`src/rtl/clock_pkg.sv`:
```
// Shared constants for the BCD time-of-day counter: FSM state codes,
// digit limits, packed-field offsets and BCD helper functions.
package clock_pkg;

   localparam logic [1:0] ST_STOP = 2'd0;
   localparam logic [1:0] ST_RUN  = 2'd1;
   localparam logic [1:0] ST_LOAD = 2'd2;

   localparam logic [3:0] SEC_TENS_MAX = 4'd5;
   localparam logic [3:0] DIGIT_MAX    = 4'd9;
   localparam logic [7:0] MIN_SEC_MAX  = 8'h59;

   localparam int FIELD_W = 8;
   localparam int SS_LSB  = 0;
   localparam int MM_LSB  = 8;
   localparam int HH_LSB  = 16;

   function automatic logic bcd_field_ok(input logic [7:0] v, input logic [3:0] tens_max);
      return (v[3:0] <= DIGIT_MAX) && (v[7:4] <= tens_max);
   endfunction

   // Two-digit BCD increment that wraps to 00 after max_v.
   function automatic logic [7:0] bcd_step(input logic [7:0] v, input logic [7:0] max_v);
      logic [7:0] r;
      if (v == max_v) begin
         r = 8'h00;
      end else if (v[3:0] == DIGIT_MAX) begin
         r = {v[7:4] + 4'd1, 4'd0};
      end else begin
         r = {v[7:4], v[3:0] + 4'd1};
      end
      return r;
   endfunction

endpackage

```
`src/rtl/bcd_mod_counter.sv`:
```
// Two-digit BCD counter modulo MOD with synchronous load and a same-cycle
// wrap strobe used to ripple carries into the next field.
module bcd_mod_counter
   import clock_pkg::*;
#(
   parameter int MOD = 60
) (
   input  logic       clk,
   input  logic       rst,
   input  logic       inc,
   input  logic       load,
   input  logic [7:0] load_val,
   output logic [7:0] val,
   output logic       wrap
);

   localparam logic [7:0] MAX_BCD = {4'((MOD - 1) / 10), 4'((MOD - 1) % 10)};

   logic [7:0] val_q, val_d;
   logic       at_max_s;

   always_comb begin
      at_max_s = (val_q == MAX_BCD);
      val_d    = val_q;
      if (load) begin
         val_d = load_val;
      end else if (inc) begin
         val_d = bcd_step(val_q, MAX_BCD);
      end else begin
         val_d = val_q;
      end
   end

   always_ff @(posedge clk) begin
      if (rst) begin
         val_q <= 8'h00;
      end else begin
         val_q <= val_d;
      end
   end

   assign wrap = inc && !load && at_max_s;
   assign val  = val_q;

endmodule

```
`src/rtl/clock_time_counter.sv`:
```
// Time-of-day counter hh:mm:ss in packed BCD with load handshake and day rollover.
// Optional alarm compiled in with CLOCK_TIME_COUNTER_ALARM_EN.
module clock_time_counter
   import clock_pkg::*;
#(
   parameter int HOUR_MOD = 24
) (
   input  logic        clk,
   input  logic        rst,
   input  logic        tick,
   input  logic        run,
   input  logic        load_valid,
   output logic        load_ready,
   input  logic [23:0] load_time,
   output logic        load_err,
   output logic [23:0] time_bcd,
`ifdef CLOCK_TIME_COUNTER_ALARM_EN
   input  logic        alarm_set,
   input  logic [15:0] alarm_time,
   input  logic        alarm_on,
   output logic        alarm_hit,
`endif
   output logic        day_wrap
);

   localparam logic [7:0] HOUR_MAX = {4'((HOUR_MOD - 1) / 10), 4'((HOUR_MOD - 1) % 10)};

   logic [1:0] state_q, state_d;
   logic       load_ready_q, load_ready_d;
   logic       load_err_q, load_err_d;
   logic       day_wrap_q, day_wrap_d;
   logic       hs_s, fields_ok_s, load_ok_s, inc_s;
   logic       sec_wrap_s, min_wrap_s, hr_wrap_s;
   logic [7:0] ss_s, mm_s, hh_s;
   logic [7:0] ld_ss_s, ld_mm_s, ld_hh_s;

   assign ld_ss_s = load_time[SS_LSB +: FIELD_W];
   assign ld_mm_s = load_time[MM_LSB +: FIELD_W];
   assign ld_hh_s = load_time[HH_LSB +: FIELD_W];

   // A handshake of any kind, accepted or rejected, consumes the cycle's tick.
   always_comb begin
      hs_s        = load_valid && load_ready_q;
      fields_ok_s = bcd_field_ok(ld_ss_s, SEC_TENS_MAX) && bcd_field_ok(ld_mm_s, SEC_TENS_MAX)
                    && (ld_hh_s[3:0] <= DIGIT_MAX) && (ld_hh_s <= HOUR_MAX);
      load_ok_s   = hs_s && fields_ok_s;
      load_err_d  = hs_s && !fields_ok_s;
      inc_s       = tick && (state_q == ST_RUN) && !hs_s;
   end

   always_comb begin
      state_d = ST_STOP;
      if (load_ok_s) begin
         state_d = ST_LOAD;
      end else begin
         case (state_q)
            ST_STOP, ST_RUN, ST_LOAD: state_d = run ? ST_RUN : ST_STOP;
            default:                  state_d = ST_STOP;
         endcase
      end
      load_ready_d = (state_d != ST_LOAD);
   end

   assign day_wrap_d = hr_wrap_s;

   always_ff @(posedge clk) begin
      if (rst) begin
         state_q      <= ST_STOP;
         load_ready_q <= 1'b1;
         load_err_q   <= 1'b0;
         day_wrap_q   <= 1'b0;
      end else begin
         state_q      <= state_d;
         load_ready_q <= load_ready_d;
         load_err_q   <= load_err_d;
         day_wrap_q   <= day_wrap_d;
      end
   end

   bcd_mod_counter #(.MOD(60)) u_ss (
      .clk(clk), .rst(rst), .inc(inc_s), .load(load_ok_s),
      .load_val(ld_ss_s), .val(ss_s), .wrap(sec_wrap_s)
   );

   bcd_mod_counter #(.MOD(60)) u_mm (
      .clk(clk), .rst(rst), .inc(sec_wrap_s), .load(load_ok_s),
      .load_val(ld_mm_s), .val(mm_s), .wrap(min_wrap_s)
   );

   bcd_mod_counter #(.MOD(HOUR_MOD)) u_hh (
      .clk(clk), .rst(rst), .inc(min_wrap_s), .load(load_ok_s),
      .load_val(ld_hh_s), .val(hh_s), .wrap(hr_wrap_s)
   );

`ifdef CLOCK_TIME_COUNTER_ALARM_EN
   logic [15:0] alarm_q, alarm_d;
   logic        alarm_hit_q, alarm_hit_d;
   logic [7:0]  mm_adv_s, hh_adv_s;

   // Match against the hh:mm being entered, so only a tick-driven minute rollover can hit.
   always_comb begin
      alarm_d     = alarm_set ? alarm_time : alarm_q;
      mm_adv_s    = bcd_step(mm_s, MIN_SEC_MAX);
      hh_adv_s    = min_wrap_s ? bcd_step(hh_s, HOUR_MAX) : hh_s;
      alarm_hit_d = alarm_on && sec_wrap_s && ({hh_adv_s, mm_adv_s} == alarm_q);
   end

   always_ff @(posedge clk) begin
      if (rst) begin
         alarm_q     <= 16'h0000;
         alarm_hit_q <= 1'b0;
      end else begin
         alarm_q     <= alarm_d;
         alarm_hit_q <= alarm_hit_d;
      end
   end

   assign alarm_hit = alarm_hit_q;
`endif

   assign load_ready = load_ready_q;
   assign load_err   = load_err_q;
   assign day_wrap   = day_wrap_q;
   assign time_bcd   = {hh_s, mm_s, ss_s};

endmodule

```
`config.mk`:
```
export PLATFORM = ihp-sg13g2
export DESIGN_NAME = clock_time_counter
export DESIGN_NICKNAME = d
export VERILOG_FILES = /design/src/rtl/clock_pkg.sv /design/src/rtl/bcd_mod_counter.sv /design/src/rtl/clock_time_counter.sv
export SDC_FILE = /design/constraint.sdc
export NUM_CORES = 1
export LEC_CHECK = 0
export ABC_AREA = 1
export BUFFER_PORTS_ARGS = -buffer_cell sg13g2_buf_2
export CAP_MARGIN = 20
export CORE_MARGIN = 24
export CORE_UTILIZATION = 49
export DETAILED_ROUTE_END_ITERATION = 6
export PLACE_DENSITY = 0.78
export RECOVER_POWER = 100
export SYNTH_ARGS = -nofsm -noshare
export SYNTH_HDL_FRONTEND = slang
export SYNTH_SLANG_ARGS = --single-unit
```
`constraint.sdc`:
```
create_clock -name clk -period 1.1 [get_ports clk]
set_input_delay 0.22 -clock clk [delete_from_list [all_inputs] [get_ports clk]]
set_output_delay 0.22 -clock clk [all_outputs]
set_load 0.01 [all_outputs]
```
==> results of run 1 <==
[timing repair]
action,CTS,global route
hold endpoints to repair,0,0
hold buffers,0,0
setup endpoints to repair,13,27
gates resized for setup,2,37
setup buffers,11,14
pin swaps,5,14
[metrics by stage]
step	power [mW]	hold slack, ps	util, %	worst slack (ps)
global placement	1.56	331	70.0	-154
finish	2.18	165	76.4	-99.6
detailed placement	1.56	333	70.0	-204
global route	2.27	141	76.4	-178
floorplan	1.49	305	-	-50.7
CTS	2.20	151	73.9	-43.9
[cells in the mapped netlist]
cell type,n
inv_2,3
nand2b_1,7
dfrbpq_1,29
buf_4,2
nor4_2,1
nand2_1,60
nand3_1,13
a21oi_1,22
a22oi_1,3
xnor2_1,8
o21ai_1,21
nand2_2,2
or3_1,1
nor2_2,3
nor2b_1,2
buf_1,1
inv_1,36
and3_1,1
tiehi,1
nor3_1,9
buf_2,2
nor4_1,2
nand3b_1,4
nand4_1,4
nor2_1,33
[area by class of cell]
cell class                      instances  area share [%]
Clock inverter                          3           0.324
Tie cell                               29            4.18
Sequential cell                        29            28.3
Timing Repair Buffer                  146            23.3
Clock buffer                           13            3.17
Inverter                               39            4.76
Multi-Input combinational cell        196            35.9
[worst min-delay path by stage]
stage	slack [ps]	endpoint	start
finish	160	state_q[0]$_SDFF_PP0_	run
global route	140	state_q[0]$_SDFF_PP0_	run
CTS	150	state_q[0]$_SDFF_PP0_	run
detailed placement	330	state_q[0]$_SDFF_PP0_	state_q[0]$_SDFF_PP0_
global placement	330	state_q[0]$_SDFF_PP0_	state_q[1]$_SDFF_PP0_
floorplan	300	u_mm.val[7]$_SDFFE_PP0P_	u_mm.val[7]$_SDFFE_PP0P_
[flip-flops by register name, indices dropped and copies added, names as in the netlist]
name	count
u_hh.val	8
u_mm.val	8
u_ss.val	8
state_q	2
day_wrap	1
load_err	1
load_ready	1
[logic make-up (layout without fill, tap and decap cells)]
| kind of cell | count (synthesis) | count (layout) | share of synthesized area (%) |
|---|---|---|---|
| xor+xnor | 8 | 8 | 3.40 |
| flops | 29 | 29 | 41.6 |
| buf+inv | 44 | 201 | 7.97 |
| other cells | 1 | 29 | 0.213 |
| compound gates | 46 | 46 | 12.4 |
| simple gates | 142 | 142 | 34.4 |
[power by group through the flow]
stage          registers, mW  clock network (mW)  logic [mW]
2_1_floorplan           1.45                   0      0.0441
3_3_place_gp            1.44                   0       0.113
3_5_place_dp            1.44                   0       0.115
4_1_cts                 1.43               0.651       0.119
5_1_grt                 1.43               0.699       0.139
6_report                1.43               0.629       0.124
[layer usage]
metal,global-route usage [%],part of all wire (%)
Metal5,0,0
Metal4,0.238,5.3
Metal2,18.0,57
Metal3,9.99,37
==> run summary, run 1 <==
outcome -> complete, but fails checks
violated checks -> setup timing
critical path class -> flip-flop to flip-flop
Net Switching -> 351 uW
Syn Area/Cell -> 12.6 sq um
Finished Cell Area -> 0.00503 sq mm
Setup crit end -> u_hh.val[6]$_SDFFE_PP0P_
flops & latches, synth -> 29
Slew headroom -> 91.8%
total wire length -> 9.03 mm
Die Ht -> 131 um
grt total ovfl -> 0
clock root buffer -> buf_4
DR WL Metal3 -> 3.38 mm
CP Depth -> 10
crit path buf inv count -> 1
Synth top area share -> 41.6%
Syn Inst Count -> 270
CP Capture Type -> flip-flop
Synth area leaders -> dfrbpq_1 42%, nand2_1 13%, nor2_1 7.0%
worst hold path type -> input port to flip-flop
post-placement cell area -> 0.00461 sq mm
synth warn -> 1
worst reg2reg path depth -> 10
Seq/Total Area, Yosys -> 41.6%
pwr dens -> 433 mW/mm^2
most frequent cells in the layout -> 106 x buf_1, 47 x nand2_1, 41 x buf_2
Yosys top cell by area -> dfrbpq_1
post-route antenna net violation count -> 0
setup ws final -> -99.6 ps
startpoint types -> flip-flop
Hold Fails Final Rpt -> 0
# Taps -> 0
WL Metal4 -> 474 um
part of the power in registers -> 65.5%
clock share of power -> 28.8%
Final setup viols -> 10
Leak -> 117 nW
FF+latch area -> 0.00143 sq mm
TritonCTS clock tree -> built
largest net degree at the start of global routing -> 9
commonest non-fill, non-tap cell in the layout -> buf_1
row cnt -> 21
Tot GR Track Use -> 6.81%
Initial Utilization -> 51.8%
Post-DP HPWL -> 6.93 mm
Clock Sinks -> 29
first-pass GRT wire length -> 13.4 mm
initial antenna violation count -> 0
maximum clock path buffer count -> 2
Port Buf Inserts -> 55
CP max stage cell -> dfrbpq_1
final critical-path required period -> 1200 ps
reg-to-reg setup timing slack -> -100 ps
unrepaired setup endpoints after global routing -> yes
Synth-to-Final Area Change -> 47.5%
Inserted Clock Buffers -> 9
fmax -> 834 MHz
Cell Area, Synth -> 0.00341 sq mm
crit path from -> state_q[1]$_SDFF_PP0_
cell chain of the critical path -> nand3b_1 > nor2_2 > inv_2 > nor2_2 > nand3_1 > nand2_2 > nand2_2 > nand2_1 > nand2_2 > nor2_2
DRT iter0 DRCs -> 121
Cell variety after synth -> 25
H-tree levels -> 3
vias in the first global route -> 2235
family with the most delay on the worst path -> simple AND/OR/NAND/NOR gates
Comb pwr share -> 5.7%
delay of the slowest critical-path stage -> 170 ps
Inst Count DP -> 417
Finished Layout Cells -> 455
Internal -> 1.83 mW
antenna cells -> 0
clock-pin slew on the worst setup and hold paths -> 40 ps
max-fanout violation count -> 0
worst slew pin tran -> 206 ps
vias per cell -> 5.02
footprint of the multi-input gates -> 0.00181 sq mm
clock latency on the worst-skew pair -> 220 ps
routed len/inst -> 19.8 um
via count -> 2285
Final Max Slew Viols -> 0
RR Endpoint -> u_hh.val[6]$_SDFFE_PP0P_
Ports -> 56
Sw Ratio -> 16.1%
setup tns final -> -468 ps
Req. time, crit path -> 1200 ps
DRC -> 0
share of cells above drive strength 1 -> 21.1%
CP max FO -> 6
worst r2r src -> state_q[1]$_SDFF_PP0_
clk_skew -> 7.25 ps
Hold Path Depth -> 2
layout filler cell count -> 347
Die X -> 131 um
Final Wtd Congestion -> 0.501
Arr. time, crit path -> 1300 ps
Die ar. -> 0.0173 sq mm
fin nets -> 479
Metal2 WL -> 5.17 mm
Max rail drop VDD -> 6130 uV
Pre-Repair DR Iteration Count -> 4
fin crit share -> 109%
Core Area -> 0.00659 sq mm
Max Cap Viol -> 0
No activity file was read; power rests on OpenSTA's default activity.
==> run 2: changes to the inputs <==
CORE_UTILIZATION = 54   (was 49)
PLACE_DENSITY = 0.82   (was 0.78)
clock period = 1.3 ns   (was 1.1 ns; I/O delays follow)
==> run summary, run 2 (same netlist as run 1, synthesis figures left out) <==
cell chain of the critical path -> inv_1 > nor2_1 > nand2b_1 > nor2_1 > nand3_1 > nand2_2 > nand2_2 > nor2b_1 > nor2_1 > nor2_2
RR Endpoint -> u_hh.val[7]$_SDFFE_PP0P_
Initial Utilization -> 57.0% (+5.2 points)
Die X -> 128 um (-3.0%)
fmax -> 835 MHz (+0.12%)
grt Metal2 use -> 16.7% (-1.3 points)
Req. time, crit path -> 1400 ps (+200 ps)
Final Max Slew Viols -> 0 (unchanged)
CP max FO -> 6 (unchanged)
final critical-path required period -> 1200 ps (-1.48 ps)
CP Capture Type -> flip-flop
startpoint types -> flip-flop
Port Buf Inserts -> 55 (unchanged)
reg-to-reg setup timing slack -> 100 ps (+200 ps)
maximum clock path buffer count -> 2 (unchanged)
commonest non-fill, non-tap cell in the layout -> buf_1
Metal4 Track Usage GR -> 0% (-0.24 points)
max-fanout violation count -> 0 (unchanged)
Post-DP HPWL -> 6.23 mm (-10%)
Arr. time, crit path -> 1300 ps (about the same)
Ports -> 56 (unchanged)
# Taps -> 0 (unchanged)
Clock Sinks -> 29 (unchanged)
Hold Path Depth -> 2 (unchanged)
clock share of power -> 26.7% (-2.1 points)
Pre-Repair DR Iteration Count -> 4 (unchanged)
vias in the first global route -> 1985 (-11%)
via count -> 2004 (-12%)
share of cells above drive strength 1 -> 13.3% (-7.8 points)
worst slew pin tran -> 271 ps (+64.6 ps)
worst hold endpoint -> u_hh.val[3]$_SDFFE_PP0P_
setup ws final -> 102 ps (+201 ps)
initial antenna violation count -> 0 (unchanged)
Final Wtd Congestion -> 0.539 (+7.5%)
fin nets -> 427 (-11%)
Inst Count DP -> 383 (-8.2%)
part of the power in registers -> 68.2% (+2.7 points)
Internal -> 1.51 mW (-18%)
Tot GR Track Use -> 6.47% (-0.34 points)
fin crit share -> 92.2% (-17 points)
pre-CTS WS -> -65.3 ps (+139 ps)
largest net degree at the start of global routing -> 9 (unchanged)
gr busiest metal -> Metal2
most frequent cells in the layout -> 61 x buf_1, 60 x nand2_1, 39 x inv_1
Max Cap Viol -> 0 (unchanged)
vias per cell -> 5.02 (about the same)
clk_skew -> 5.79 ps (-1.46 ps)
Die Ht -> 128 um (-3.0%)
DRC -> 0 (unchanged)
Comb pwr share -> 5.1% (-0.6 points)
total wire length -> 7.52 mm (-17%)
Hold Fails Final Rpt -> 0 (unchanged)
row cnt -> 20 (-4.8%)
Inserted Clock Buffers -> 9 (unchanged)
Synth-to-Final Area Change -> 31.6%
Core Area -> 0.00599 sq mm (-9.2%)
routing usage on Metal3 -> 9.98% (about the same)
Slew headroom -> 89.2% (-2.6 points)
grt total ovfl -> 0 (unchanged)
H-tree levels -> 3 (unchanged)
clock root buffer -> buf_4
clock-pin slew on the worst setup and hold paths -> 40 ps (about the same)
Leak -> 109 nW (-6.9%)
pwr dens -> 395 mW/mm^2 (-8.9%)
outcome -> completed
first-pass GRT wire length -> 11.6 mm (-14%)
Final setup viols -> 0 (-10)
worst reg2reg path depth -> 10 (unchanged)
antenna cells -> 0 (unchanged)
routed len/inst -> 18.8 um (-5.0%)
critical path class -> flip-flop to flip-flop
worst hold path type -> input port to flip-flop
Net Switching -> 267 uW (-24%)
Finished Layout Cells -> 399 (-12%)
CP max stage cell -> dfrbpq_2
delay of the slowest critical-path stage -> 210 ps (+40 ps)
Sw Ratio -> 15.1% (-1.0 points)
Max rail drop VDD -> 16500 uV (+170%)
TritonCTS clock tree -> built
DRT iter0 DRCs -> 79 (-35%)
Die ar. -> 0.0163 sq mm (-5.9%)
clock latency on the worst-skew pair -> 220 ps (about the same)
worst r2r src -> u_mm.val[4]$_SDFFE_PP0P_
cell mode on critical path -> nor2_1
Worst Hold Launch -> rst
post-route antenna net violation count -> 0 (unchanged)
[run 2: worst max path at each step]
stage          slack (ps)                       end  cells past startpoint                     start
6_report              100  u_hh.val[7]$_SDFFE_PP0P_                     10  u_mm.val[4]$_SDFFE_PP0P_
2_1_floorplan         100  u_mm.val[3]$_SDFFE_PP0P_                     13             load_time[23]
4_1_cts                80  u_hh.val[7]$_SDFFE_PP0P_                     10  u_mm.val[4]$_SDFFE_PP0P_
3_3_place_gp          -20  u_hh.val[7]$_SDFFE_PP0P_                     13             load_time[23]
5_1_grt                -6  u_hh.val[7]$_SDFFE_PP0P_                     10  u_ss.val[0]$_SDFFE_PP0P_
3_5_place_dp          -70  u_hh.val[7]$_SDFFE_PP0P_                     13             load_time[23]
[run 2: power by group through the flow]
stage	clock [mW]	sequential, mW	combinational (mW)
global placement	0	1.22	0.0880
floorplan	0	1.22	0.0367
CTS	0.488	1.21	0.0895
detailed placement	0	1.22	0.0892
finish	0.474	1.21	0.0900
global route	0.523	1.21	0.101
[run 2: final cells by class]
class | instances | area [sq um]
clock inverters | 3 | 16.3
fillers | 322 | 1500
tie cells | 29 | 210
inverters | 39 | 218
multi-input cells | 196 | 1720
repair buffers | 94 | 777
clock buffers | 9 | 131
flip-flops and latches | 29 | 1420
[run 2: through the flow]
stage / cell area [sq um] / hold slack, ps / total power, mW / TNS [ps] / util (%)
after global routing: 4490 / 182 / 1.83 / -6.21 / 75.0
after global placement: 4370 / 302 / 1.31 / -64.1 / 72.9
after floorplan: 3620 / 305 / 1.26 / 0 / -
after CTS: 4510 / 187 / 1.79 / 0 / 75.4
after detailed placement: 4370 / 302 / 1.31 / -349 / 72.9
final: 4490 / 197 / 1.77 / 0 / 75.0
[run 2: timing repair]
item                       4_1_cts  5_1_grt
resized for setup                0        2
setup endpoints to repair        0        8
setup buffers                    0        4
hold buffers                     0        0
[run 2: worst max-delay path, delay by kind of cell (launching register included)]
kind	cells	cell delay, ps
DFF	1	210
and+or+nand+nor	9	810
buffers and inverters	1	60
[run 2: per-layer routing]
layer | vias to the layer above | wire length [um] | part of all wire (%)
Metal5 | - | 0 | 0
Metal4 | 0 | 177 | 2.4
Metal3 | 34 | 3270 | 44
Metal2 | 854 | 4070 | 54
Metal1 | 1116 | - | -
==> run 3: changes to the inputs <==
==> constraint.sdc (replaced) <==
create_clock -name clk -period 1.3 [get_ports clk]
set_input_delay 0.13 -clock clk [delete_from_list [all_inputs] [get_ports clk]]
set_output_delay 0.13 -clock clk [all_outputs]
set_load 0.01 [all_outputs]
==> run summary, run 3 (same netlist as run 1, synthesis figures left out) <==
Final Max Slew Viols -> 0 (unchanged)
layout filler cell count -> 336 (+4.3%)
Max Cap Viol -> 0 (unchanged)
Initial Utilization -> 57.0% (unchanged)
clock-pin slew on the worst setup and hold paths -> 40 ps (about the same)
Finished Layout Cells -> 386 (-3.3%)
cell chain of the critical path -> inv_2 > nor4_2 > nand3_1 > nand2_1 > nand2_2 > inv_1 > o21ai_1 > nor2_1
final critical-path required period -> 1200 ps (-2.96 ps)
Post-DP HPWL -> 6.25 mm (+0.38%)
Pre-Repair DR Iteration Count -> 4 (unchanged)
family with the most delay on the worst path -> simple AND/OR/NAND/NOR gates
CP max stage cell -> dfrbpq_1
Leak -> 113 nW (+3.8%)
Hold Fails Final Rpt -> 0 (unchanged)
reg-to-reg setup timing slack -> 100 ps (about the same)
Max rail drop VDD -> 5370 uV (-68%)
Finished Cell Area -> 0.00439 sq mm (-2.3%)
Synth-to-Final Area Change -> 28.5%
post-placement cell area -> 0.00422 sq mm (-3.3%)
max-fanout violation count -> 0 (unchanged)
routed len/inst -> 19.6 um (+4.2%)
Inst Count DP -> 368 (-3.9%)
clk_skew -> 8.48 ps (+2.70 ps)
Pwr Total -> 1.78 mW (+0.39%)
maximum clock path buffer count -> 2 (unchanged)
Ports -> 56 (unchanged)
post-route antenna net violation count -> 0 (unchanged)
via count -> 1949 (-2.7%)
row cnt -> 20 (unchanged)
vias per cell -> 5.05 (+0.53%)
Slew headroom -> 89.2% (about the same)
clock root buffer -> buf_4
most frequent cells in the layout -> 59 x nand2_1, 50 x buf_1, 38 x inv_1
pwr dens -> 406 mW/mm^2 (+2.8%)
worst slew pin tran -> 271 ps (+0.0386 ps)
worst reg2reg path depth -> 8 (-2)
clock latency on the worst-skew pair -> 220 ps (about the same)
worst hold path type -> input port to flip-flop
Port Buf Inserts -> 55 (unchanged)
vias in the first global route -> 1979 (-0.30%)
gr busiest metal -> Metal2
setup ws final -> 105 ps (+2.96 ps)
Tot GR Track Use -> 6.54% (+0.063 points)
largest net degree at the start of global routing -> 9 (unchanged)
RR Endpoint -> u_mm.val[4]$_SDFFE_PP0P_
Req. time, crit path -> 1390 ps (about the same)
grt total ovfl -> 0 (unchanged)
first-pass GRT wire length -> 11.7 mm (+1.1%)
critical path class -> flip-flop to flip-flop
Worst Hold Launch -> load_time[0]
routing usage on Metal3 -> 10.2% (+0.20 points)
outcome -> completed
worst hold endpoint -> u_ss.val[0]$_SDFFE_PP0P_
Arr. time, crit path -> 1280 ps (-20 ps)
antenna cells -> 0 (unchanged)
Die Ht -> 128 um (unchanged)
fin nets -> 414 (-3.0%)
Die ar. -> 0.0163 sq mm (unchanged)
worst hold slack -> 76.4 ps (-120 ps)
commonest non-fill, non-tap cell in the layout -> nand2_1
delay of the slowest critical-path stage -> 210 ps (about the same)
post-layout util -> 73.2% (-1.8 points)
H-tree levels -> 3 (unchanged)
Hold Path Depth -> 3 (+1)
crit path buf inv count -> 2 (+1)
Core Area -> 0.00599 sq mm (unchanged)
Inserted Clock Buffers -> 9 (unchanged)
CP max FO -> 5 (-1)
Final setup viols -> 0 (unchanged)
DRT iter0 DRCs -> 76 (-3.8%)
TritonCTS clock tree -> built
total wire length -> 7.57 mm (+0.77%)
worst r2r src -> u_ss.val[6]$_SDFFE_PP0P_
setup tns final -> 0 ps (unchanged)
# Taps -> 0 (unchanged)
Final Wtd Congestion -> 0.538 (-0.19%)
fin crit share -> 91.9% (-0.23 points)
Die X -> 128 um (unchanged)
Metal4 Track Usage GR -> 0% (unchanged)
startpoint types -> flip-flop
DRC -> 0 (unchanged)
CP Capture Type -> flip-flop
share of cells above drive strength 1 -> 14.0% (+0.71 points)
fmax -> 837 MHz (+0.25%)
initial antenna violation count -> 0 (unchanged)
pre-CTS WS -> -19.5 ps (+45.7 ps)
grt Metal2 use -> 16.7% (+0.029 points)
Clock Sinks -> 29 (unchanged)
## run 3: cell count changes in the layout (fill, tap and decap cells not counted)
cell,previous run,this run
buf_1,61,50
nor3_1,9,8
nand2_1,60,59
nand2_2,2,3
nor3_2,0,1
buf_8,2,1
inv_2,3,4
buf_4,10,9
inv_1,39,38
## run 3: worst max-delay path by stage
| stage | from | cells past startpoint | endpoint | slack [ps] |
|---|---|---|---|---|
| after floorplan | u_ss.val[0]$_SDFFE_PP0P_ | 10 | u_hh.val[7]$_SDFFE_PP0P_ | 110 |
| after global placement | load_time[23] | 14 | u_mm.val[5]$_SDFFE_PP0P_ | 30 |
| after detailed placement | load_time[15] | 14 | u_mm.val[4]$_SDFFE_PP0P_ | -20 |
| after CTS | u_ss.val[6]$_SDFFE_PP0P_ | 6 | u_hh.val[3]$_SDFFE_PP0P_ | 70 |
| after global routing | u_ss.val[6]$_SDFFE_PP0P_ | 8 | u_mm.val[4]$_SDFFE_PP0P_ | -10 |
| final | u_ss.val[6]$_SDFFE_PP0P_ | 8 | u_mm.val[4]$_SDFFE_PP0P_ | 100 |
## run 3: layout make-up
class | count | area, sq um | share of cell area (%)
Multi-Input combinational cell | 196 | 1730 | 39.4
Timing Repair Buffer | 81 | 659 | 15.0
Clock inverter | 3 | 16.3 | 0.372
Inverter | 39 | 220 | 5.01
Tie cell | 29 | 210 | 4.80
Clock buffer | 9 | 131 | 2.98
Sequential cell | 29 | 1420 | 32.4
## run 3: power by group
part / internal (mW) / switching, mW
Sequential: 1.21 / 0.00173
Clock: 0.260 / 0.226
Combinational: 0.0358 / 0.0502
Total: 1.50 / 0.278
## run 3: worst reg2reg max path, delay by kind of cell (launching register included)
kind / cells / stage delay [ps]
AOI/OAI and AO/OA: 1 / 70
buffers and inverters: 2 / 120
DFF: 1 / 210
and+or+nand+nor: 5 / 660
## run 3: what timing repair did
item,in CTS,in global routing
gates resized for setup,0,5
hold buffers,0,0
setup endpoints to repair,0,12
setup buffers,0,6
## run 3: per-layer routing
metal	up-vias	wire length [um]
Metal5	-	0
Metal4	0	118
Metal3	21	3210
Metal2	836	4250
Metal1	1092	-
